==> config.mk <==
export PLATFORM = asap7
export DESIGN_NAME = ldpc_cn
export DESIGN_NICKNAME = d
export VERILOG_FILES = /design/src/rtl/ldpc_cn.sv
export SDC_FILE = /design/constraint.sdc
export NUM_CORES = 1
export LEC_CHECK = 0
export BUFFER_PORTS_ARGS = -buffer_cell BUFx2_ASAP7_75t_R
export CELL_PAD_IN_SITES_DETAIL_PLACEMENT = 1
export CELL_PAD_IN_SITES_GLOBAL_PLACEMENT = 1
export CORE_ASPECT_RATIO = 1.4
export CORE_MARGIN = 2
export CORE_UTILIZATION = 47
export CORNER = TC
export DETAILED_ROUTE_END_ITERATION = 7
export GPL_ROUTABILITY_DRIVEN = 1
export PLACE_DENSITY = 0.9
export SYNTH_ARGS = -nofsm -noshare
export SYNTH_HDL_FRONTEND = slang
export SYNTH_SLANG_ARGS = --single-unit
==> constraint.sdc <==
# times in ps, capacitances in fF
create_clock -name clk -period 2370 [get_ports clk]
set_input_delay 118.5 -clock clk [delete_from_list [all_inputs] [get_ports clk]]
set_output_delay 118.5 -clock clk [all_outputs]
set_load 5 [all_outputs]
==> src/rtl/ldpc_cn.sv <==
// ldpc_cn: min-sum check-node processor with one registered output stage.
// Takes six sign-magnitude variable-to-check messages. Each output k gets the
// XOR of the other five signs and the minimum of the other five magnitudes.
// Optional feature macro: CN_OFFSET_EN selects offset min-sum, which subtracts
// OFFSET from every output magnitude and saturates the result at zero.
module ldpc_cn #(
  parameter int W      = 11,
  parameter int OFFSET = 1
) (
  input  logic         clk,
  input  logic         rst,
  input  logic         in_valid,
  input  logic [W-1:0] msg_in_1,
  input  logic [W-1:0] msg_in_2,
  input  logic [W-1:0] msg_in_3,
  input  logic [W-1:0] msg_in_4,
  input  logic [W-1:0] msg_in_5,
  input  logic [W-1:0] msg_in_6,
  output logic         out_valid,
  output logic [W-1:0] msg_out_1,
  output logic [W-1:0] msg_out_2,
  output logic [W-1:0] msg_out_3,
  output logic [W-1:0] msg_out_4,
  output logic [W-1:0] msg_out_5,
  output logic [W-1:0] msg_out_6
);

  localparam int M = W - 1;

  // An offset that does not fit in the magnitude field is meaningless
  if (OFFSET < 0 || OFFSET >= (1 << M)) begin : g_bad_offset
    $error("ldpc_cn: OFFSET must fit in W-1 unsigned bits");
  end

  logic [M-1:0] mag [6];
  logic [5:0]   sgn;
  logic [M-1:0] min1;
  logic [M-1:0] min2;
  logic [2:0]   idx;
  logic         s_all;
  logic [W-1:0] nxt [6];
  logic [W-1:0] msg_q [6];

  assign mag[0] = msg_in_1[M-1:0];
  assign mag[1] = msg_in_2[M-1:0];
  assign mag[2] = msg_in_3[M-1:0];
  assign mag[3] = msg_in_4[M-1:0];
  assign mag[4] = msg_in_5[M-1:0];
  assign mag[5] = msg_in_6[M-1:0];
  assign sgn    = {msg_in_6[W-1], msg_in_5[W-1], msg_in_4[W-1],
                   msg_in_3[W-1], msg_in_2[W-1], msg_in_1[W-1]};

  // The -0 inputs keep their sign bit here, so they still flip the parity
  assign s_all = ^sgn;

  // Smallest magnitude and its position; strict compare keeps the lowest index on ties
  always_comb begin
    min1 = mag[0];
    idx  = 3'd0;
    for (int k = 1; k < 6; k++) begin
      if (mag[k] < min1) begin
        min1 = mag[k];
        idx  = 3'(k);
      end
    end
  end

  // Second minimum: smallest of the five inputs other than idx, equals min1 on a tie
  always_comb begin
    min2 = '1;
    for (int k = 0; k < 6; k++) begin
      if (3'(k) != idx && mag[k] < min2) begin
        min2 = mag[k];
      end
    end
  end

  // Per-output magnitude select, optional offset, sign, and zero normalization
  always_comb begin
    logic [M-1:0] omag;
    logic         osgn;
    omag = '0;
    osgn = 1'b0;
    for (int k = 0; k < 6; k++) begin
      omag = (3'(k) == idx) ? min2 : min1;
`ifdef CN_OFFSET_EN
      omag = (omag > M'(OFFSET)) ? (omag - M'(OFFSET)) : '0;
`endif
      osgn   = s_all ^ sgn[k];
      nxt[k] = (omag == '0) ? '0 : {osgn, omag};
    end
  end

  // Output register bank: capture on in_valid, otherwise hold; reset clears everything
  always_ff @(posedge clk or posedge rst) begin
    if (rst) begin
      out_valid <= 1'b0;
      for (int k = 0; k < 6; k++) begin
        msg_q[k] <= '0;
      end
    end else begin
      out_valid <= in_valid;
      if (in_valid) begin
        for (int k = 0; k < 6; k++) begin
          msg_q[k] <= nxt[k];
        end
      end
    end
  end

  assign msg_out_1 = msg_q[0];
  assign msg_out_2 = msg_q[1];
  assign msg_out_3 = msg_q[2];
  assign msg_out_4 = msg_q[3];
  assign msg_out_5 = msg_q[4];
  assign msg_out_6 = msg_q[5];

endmodule

==> results.ini, run 1 <==
[logic_synthesis]
synth_area_um2=148
yosysTopAreaCell=DFFASRHQNx1
netlist_instances=1244
avgSynthCellArea_um2=0.119
yosys-top-cells-area=DFFASRHQNx1 (17%), OA21x2 (7.1%), AND2x2 (6.7%)
yosysWarningCount=1
ys_seq_elements=67
synth.distinct_cells=50
postSynth.asyncResetShare_pct=100
seq_area_frac_synth_pct=17.1
synth_ff_type=DFFASRHQNx1
yosysTopAreaCellShare_pct=17.1

[cts]
clk_latency_ps=66
cts-root-buf=BUFx4
cts_setup_buffers=0
holdBufCountCts=0
cts_resized=0
path_clk_slew_ps=14
cts_tree=done
clockBufferDepth=2
cts.sinks=67
cts_max_level=3
cts_buffers=9

[floorplan]
core_area_um2=310
die_width_um=19.0
start_util_pct=47.8
die_h_um=25.0
io-pin-count=136
die_area_um2=475
rows=77

[detailed_routing]
vias_per_cell=8.16
wl_per_cell_um=2.86
drc_errors=0
wirelength_um=4420
drt_iter0_drc=254
num_vias=12600
antenna_left=0
dr.pass1.iters=4

[hold_path]
hold_depth=2
min_path_type=flip-flop to flip-flop
hp-start=msg_out_1[7]
hold_end=msg_out_1[7]

[timing]
slew_headroom_pct=23.2
min_period_over_period_pct=92.8
worst_slew_pin_slew_ps=246
rsz0062_at_grt=no
fin_setup_tns_ps=0
fmax_mhz=454
slew_viol_final=0
setup_viol=0
skew_ps=0
min_period_ps=2200
whs_ps=69.2
hold_viol=0

[placement]
dp_hpwl_um=3750
dpl-instance-area_um2=159
io_buffers=135
gp_congestion=0.604

[finish]
diodes=0
num-fill-cells=2294
nets=1457
syn_to_final_growth_pct=9.22
final_cell_area_um2=162
drive_gt1_share_pct=43.4

[grt]
grt-ovfl-total=0
grt_first_pass_wirelength_um=6650
grt_max_degree=68
grt_pass1_vias=12200
track_usage_pct=10.9

[pwr]
vdd_drop_max_uv=853
power.total_mw=0.325
p_leak_nw=111
cellPowerDensity_nw_per_um2=2010

[worst_setup_path]
worstSetupEndpointType=flip-flop
r2r_slack_ps=2225
reg2reg_depth=3
cp_slowest_cell=OA211x2
cp_max_fo=33
start_kind=primary input
rr_startpoint=msg_out_2[10]
r2r_end=msg_out_2[10]
required_ps=2426
cpPeakStageDelay_ps=89
crit_arrival_ps=2256
path_class=primary input to flip-flop

[flow_run]
cap_violations=0

[outcome]
status=finished, final reports clean

flip-flops by register name, summed over array words and instances, names as in the netlist:
register,flops
msg_out_2,11
msg_out_5,11
msg_out_1,11
out_valid,1
msg_out_6,11
msg_out_4,11
msg_out_3,11
area by class of cell:
cell class              instances  area, µm²  area share, %
tie cells                      67       2.93           1.81
inverters                     139       6.18           3.82
multi-input cells             954        109           67.5
repair buffers                150       11.2           6.89
flip-flops and latches         67       25.4           15.7
clock inverters                 5      0.437          0.270
clock buffers                  11       2.01           1.24
well taps                     154       4.49           2.77
cells in the final DEF (no fill, tap or decap), types with 26 or more instances in the layout:
master	instances
OR3x1	35
AO31x2	35
BUFx2	136
OA21x2	103
NAND2x1	102
AO21x1	102
AND3x1	54
DFFASRHQNx1	67
AOI21x1	26
INVx1	134
OA211x2	51
OAI21x1	28
XNOR2x2	33
TIEHIx1	67
NOR2x1	37
AND2x2	113
critical path, delay by kind of cell:
family	cells	cell delay, ps
buffers and inverters	2	41
xor gates and xnor gates	4	123
AOI/OAI and AO/OA	25	1144
and+or+nand+nor	17	792
power breakdown:
part	leakage [nW]	internal (mW)	switching, mW
registers	12.1	0.0455	0.00715
logic	95.5	0.102	0.137
clock network	3.46	0.0182	0.0140
total	111	0.166	0.158
worst max-delay path by stage:
stage | slack (ps) | startpoint | cells past startpoint | endpoint
CTS | 207 | msg_in_1[6] | 49 | msg_out_2[10]
global route | 125 | msg_in_1[6] | 49 | msg_out_2[10]
finish | 170 | msg_in_1[6] | 48 | msg_out_2[10]
global placement | 179 | msg_in_1[6] | 49 | msg_out_2[10]
detailed placement | 143 | msg_in_1[6] | 49 | msg_out_2[10]
floorplan | 515 | msg_in_2[7] | 54 | msg_out_3[10]
Yosys cell counts, drive strengths merged, types with 10 or more instances:
cell,instances
OAI21,28
OA21,103
AO31,35
AOI211,11
OA211,51
NAND2,103
OR2,22
BUF,83
INV,139
OA31,10
OR4,24
AND3,54
NOR2,38
AO21,105
AO221,20
OR3,37
XNOR2,37
AND4,16
AO211,24
AND2,115
DFFASRHQN,67
AOI21,26
MAJ,19
logic make-up after synthesis:
logic type / count (synthesis) / share of synthesized area [%]
compound gates: 461 / 40.6
buf+inv: 222 / 9.11
flops: 67 / 17.1
other cells: 1 / 0.0295
xor+xnor: 40 / 4.37
fa+ha+maj: 19 / 1.68
simple gates: 434 / 27.1
per-layer routing:
| metal | global-route usage (%) | routed length, µm |
|---|---|---|
| M2 | 18.7 | 1270 |
| M3 | 26.9 | 2520 |
| M4 | 2.57 | 395 |
| M5 | 3.87 | 224 |
| M6 | 0 | 0 |
| M7 | 0.130 | 6 |
metrics by stage:
step	util, %	cells	setup slack, ps
6_report	52.2	1547	170
5_1_grt	52.2	1547	125
4_1_cts	52.2	1547	207
3_5_place_dp	51.4	1531	143
3_3_place_gp	51.4	1531	179
2_1_floorplan	-	1310	515
Note: power is estimated with default switching activity, not from simulation.
==> run 2, diff against run 1 <==
Settings changed: CORE_UTILIZATION 47 to 30, PLACE_DENSITY 0.9 to 0.65.
==> results.ini, run 2 (synthesized netlist as in run 1, its figures left out) <==
[finish]
drive_gt1_share_pct=43.2  ; -0.24 points
syn_to_final_growth_pct=9.70
diodes=0  ; unchanged
num-fill-cells=2957  ; +29%
final_cells=1579  ; +2.1%
layout_commonest_cell=BUFx2
layout_common_cells=BUFx2 (136), INVx1 (134), AND2x2 (113)
nets=1451  ; -0.41%

[worst_setup_path]
cpMostUsedCell=OA211x2
reg2reg_depth=3  ; unchanged
worstSetupEndpointType=flip-flop
cpPeakStageDelay_ps=122  ; +33 ps
cp_slowest_cell=OAI21x1
cp_max_fo=33  ; unchanged
start_kind=primary input
path_class=primary input to flip-flop
required_ps=2418  ; -8 ps
crit_arrival_ps=2315  ; +59 ps

[detailed_routing]
wl_m3_um=2610  ; +3.6%
drt_iter0_drc=298  ; +17%
drc_errors=0  ; unchanged
num_vias=12200  ; -3.5%
wirelength_um=4760  ; +7.7%
wl_m2_um=1630  ; +28%
wl_per_cell_um=3.02  ; +5.5%
vias_per_cell=7.72  ; -5.4%
antenna_left=0  ; unchanged
dr.pass1.iters=4  ; unchanged
route.m4.wl_um=340  ; -14%

[cts]
cts-root-buf=BUFx8
path_clk_slew_ps=15  ; about the same
cts.sinks=67  ; unchanged
cts_max_level=3  ; unchanged
cts_setup_buffers=0  ; unchanged
clockBufferDepth=2  ; unchanged
cts_resized=0  ; unchanged
cts_tree=done
clk_latency_ps=55  ; -11 ps
holdBufCountCts=0  ; unchanged
cts_buffers=9  ; unchanged

[hold_path]
hold_depth=2  ; unchanged
min_path_type=flip-flop to flip-flop

[timing]
rsz0062_at_grt=no
fin_setup_tns_ps=0  ; unchanged
setup_viol=0  ; unchanged
whs_ps=68.2  ; -0.952 ps
slew_viol_final=0  ; unchanged
worst_slew_pin_slew_ps=206  ; -40.1 ps
skew_ps=0  ; unchanged
min_period_over_period_pct=95.6  ; +2.8 points
slew_headroom_pct=35.7  ; +13 points
fmax_mhz=441  ; -2.9%
min_period_ps=2266  ; +66.2 ps
hold_viol=0  ; unchanged

[grt]
grt-ovfl-total=0  ; unchanged
use_m4_pct=1.90  ; -0.67 points
grt_first_pass_wirelength_um=6890  ; +3.5%
grt_use_m2_pct=15.6  ; -3.1 points
busiest_layer=M3
grt_pass1_vias=11200  ; -7.9%
grt_max_degree=66  ; -2.9%
m3_usage_pct=18.6  ; -8.3 points
track_usage_pct=8.04  ; -2.9 points

[floorplan]
io-pin-count=136  ; unchanged
die_area_um2=690  ; +45%
start_util_pct=30.6  ; -17 points
rows=96  ; +25%
core_area_um2=484  ; +56%
die_h_um=30.3  ; +21%
die_width_um=22.8  ; +20%

[placement]
gp_congestion=0.601  ; -0.51%
dp.cells=1563  ; +2.1%
io_buffers=135  ; unchanged
dp_hpwl_um=4020  ; +7.2%

[pwr]
cellPowerDensity_nw_per_um2=1990  ; -0.92%
vdd_drop_max_uv=501  ; -41%
p_leak_nw=110  ; -0.72%

[outcome]
status=finished, final reports clean

[flow_run]
cap_violations=0  ; unchanged

run 2: layout make-up:
type / instances / area (µm²) / share of cell area, %
Clock inverter: 2 / 0.175 / 0.108
Clock buffer: 14 / 2.41 / 1.48
Inverter: 139 / 6.18 / 3.80
Multi-Input combinational cell: 954 / 109 / 67.2
Sequential cell: 67 / 25.4 / 15.6
Tie cell: 67 / 2.93 / 1.80
Tap cell: 192 / 5.60 / 3.44
Timing Repair Buffer: 144 / 10.6 / 6.54
run 2: per-stage QoR:
step / worst slack, ps / power (mW) / util [%] / instance area (µm²)
2_1_floorplan: 515 / 0.255 / - / 151
3_3_place_gp: 102 / 0.289 / 33.0 / 160
3_5_place_dp: 77.6 / 0.291 / 33.0 / 160
4_1_cts: 136 / 0.324 / 33.6 / 163
5_1_grt: 50.0 / 0.335 / 33.6 / 163
6_report: 104 / 0.323 / 33.6 / 163
run 2: worst paths after layout:
check	startpoint	end	slack, ps
max in group asynchronous	rst	msg_out_1[6]	2165
setup reg to reg	msg_out_2[10]	msg_out_2[10]	2224
min in group asynchronous	rst	out_valid	81
hold reg to reg	msg_out_6[10]	msg_out_6[10]	68
hold / removal	msg_out_6[10]	msg_out_6[10]	68
setup / recovery	msg_in_1[6]	msg_out_2[10]	104
run 2: critical path: cells and delay by family:
family                   cells  cell delay, ps
AO/OA/AOI/OAI               28            1317
AND/OR/NAND/NOR             12             594
XOR/XNOR                     4             139
buffers and inverters        3              77
adder cells (fa/ha/maj)      1              40
run 2: power breakdown:
part / switching, mW / internal [mW]
clock: 0.0130 / 0.0200
combinational: 0.136 / 0.102
sequential: 0.00682 / 0.0455
run 2: layer usage:
metal,up-vias,part of all wire (%)
M6,0,0
M5,0,3.7
M4,76,7.1
M1,4660,-
M7,-,0
M3,518,55
M2,6935,34
==> run 3, diff against run 2 <==
Settings changed: REMOVE_ABC_BUFFERS set to 1.
==> results.ini, run 3 (synthesized netlist as in run 1, its figures left out) <==
[outcome]
status=finished, final reports clean

[timing]
worst_slew_pin_slew_ps=213  ; +6.92 ps
slew_viol_final=0  ; unchanged
slew_headroom_pct=33.6  ; -2.2 points
min_period_ps=2213  ; -53.6 ps
setup_viol=0  ; unchanged
skew_ps=0  ; unchanged
hold_viol=0  ; unchanged
rsz0062_at_grt=no
min_period_over_period_pct=93.4  ; -2.3 points
fmax_mhz=452  ; +2.4%
fin_setup_tns_ps=0  ; unchanged

[detailed_routing]
antenna_left=0  ; unchanged
wirelength_um=4670  ; -2.0%
route.m4.wl_um=293  ; -14%
vias_per_cell=7.76  ; +0.49%
drc_errors=0  ; unchanged
num_vias=12300  ; +0.94%
wl_m2_um=1660  ; +1.8%
dr.pass1.iters=4  ; unchanged
drt_iter0_drc=254  ; -15%
wl_m3_um=2540  ; -2.6%
wl_per_cell_um=2.94  ; -2.4%

[worst_setup_path]
cpPeakStageDelay_ps=90  ; -32 ps
start_kind=primary input
cp_slowest_cell=OA211x2
path_delay_family=compound AO/OA/AOI/OAI gates
required_ps=2416  ; -2 ps
cp_max_fo=33  ; unchanged
path_class=primary input to flip-flop
cpMostUsedCell=OA211x2
worstSetupEndpointType=flip-flop
crit_arrival_ps=2259  ; -56 ps
path_buf_inv=3  ; unchanged

[finish]
final_cell_area_um2=163  ; +0.31%
syn_to_final_growth_pct=10.0
layout_common_cells=BUFx2 (138), INVx1 (134), AND2x2 (113)
fin_util_pct=33.7  ; +0.10 points
diodes=0  ; unchanged
layout_commonest_cell=BUFx2
drive_gt1_share_pct=43.5  ; +0.29 points
nets=1459  ; +0.55%

[pwr]
pwr-share-comb_pct=74.4  ; +0.8 points
swShare_pct=48.3  ; +0.13 points
p_sw_mw=0.155  ; -0.22%
power_frac_seq_pct=16.3  ; about the same
p_leak_nw=111  ; +0.69%
vdd_drop_max_uv=521  ; +4.0%
cellPowerDensity_nw_per_um2=1970  ; -0.79%
p_int_mw=0.166  ; -0.74%
clkPwrFrac_pct=9.3  ; -0.9 points

[grt]
grt_first_pass_wirelength_um=6830  ; -0.84%
grt-ovfl-total=0  ; unchanged
grt_max_degree=65  ; -1.5%
grt_pass1_vias=11400  ; +1.8%
track_usage_pct=7.89  ; -0.16 points

[placement]
dp_hpwl_um=3910  ; -2.6%
io_buffers=135  ; unchanged
dpl-instance-area_um2=161  ; +0.51%
gp_congestion=0.579  ; -3.7%

[cts]
clockBufferDepth=2  ; unchanged
cts_tree=done
cts-root-buf=BUFx8
holdBufCountCts=0  ; unchanged
cts.sinks=67  ; unchanged
cts_max_level=3  ; unchanged
clk_latency_ps=54  ; about the same
path_clk_slew_ps=14  ; about the same
cts_resized=0  ; unchanged
cts_setup_buffers=0  ; unchanged
cts_buffers=9  ; unchanged

[floorplan]
die_h_um=30.3  ; unchanged
die_width_um=22.8  ; unchanged
io-pin-count=136  ; unchanged
core_area_um2=484  ; unchanged
start_util_pct=30.6  ; unchanged
die_area_um2=690  ; unchanged
rows=96  ; unchanged

[hold_path]
min_path_type=flip-flop to flip-flop

[flow_run]
cap_violations=0  ; unchanged

## run 3: area by class of cell
type                       instances  area (µm²)
inverter                         139        6.18
tap                              192        5.60
timing repair buffer             152        11.4
tie                               67        2.93
multi-input combinational        954         109
clock inverter                     1      0.0875
sequential                        67        25.4
fill                            2876         321
clock buffer                      14        2.17
## run 3: metal layers
| layer | track usage (%) | up-vias | part of all wire, % |
|---|---|---|---|
| M1 | - | 4676 | - |
| M2 | 15.5 | 7059 | 36 |
| M3 | 18.2 | 497 | 55 |
| M4 | 1.75 | 71 | 6.3 |
| M5 | 2.28 | 0 | 3.6 |
| M6 | 0 | 0 | 0 |
| M7 | 0 | - | 0 |
## run 3: tightest hold or removal path, stage by stage (launching register included)
cell and delay (ps):
DFFASRHQNx1 52, INVx1 10, AO21x1 20
## run 3: power by group through the flow
stage | logic, mW | clock network [mW] | registers (mW)
floorplan | 0.193 | 0 | 0.0521
global placement | 0.238 | 0 | 0.0531
detailed placement | 0.239 | 0 | 0.0534
finish | 0.239 | 0.0298 | 0.0525
global route | 0.249 | 0.0311 | 0.0532
CTS | 0.240 | 0.0301 | 0.0526
## run 3: per-stage QoR
stage                     instances  power [mW]  worst slack, ps  hold slack, ps
final                          1586       0.321              157            68.3
after global routing           1586       0.333              102            70.2
after CTS                      1586       0.322              175            69.1
after detailed placement       1571       0.293              119            69.1
after global placement         1571       0.291              147            69.1
after floorplan                1227       0.245              210            67.5
## run 3: final timing paths
check                           cells after the start            end  slack [ps]     startpoint
worst min register to register                      2  msg_out_6[10]          68  msg_out_6[10]
max in group asynchronous                           3   msg_out_5[9]        2170            rst
min in group asynchronous                           2      out_valid          72            rst
worst max register to register                      3  msg_out_3[10]        2227  msg_out_3[10]
worst max-delay path                               49  msg_out_5[10]         157    msg_in_1[6]
worst min-delay path                                2  msg_out_6[10]          68  msg_out_6[10]
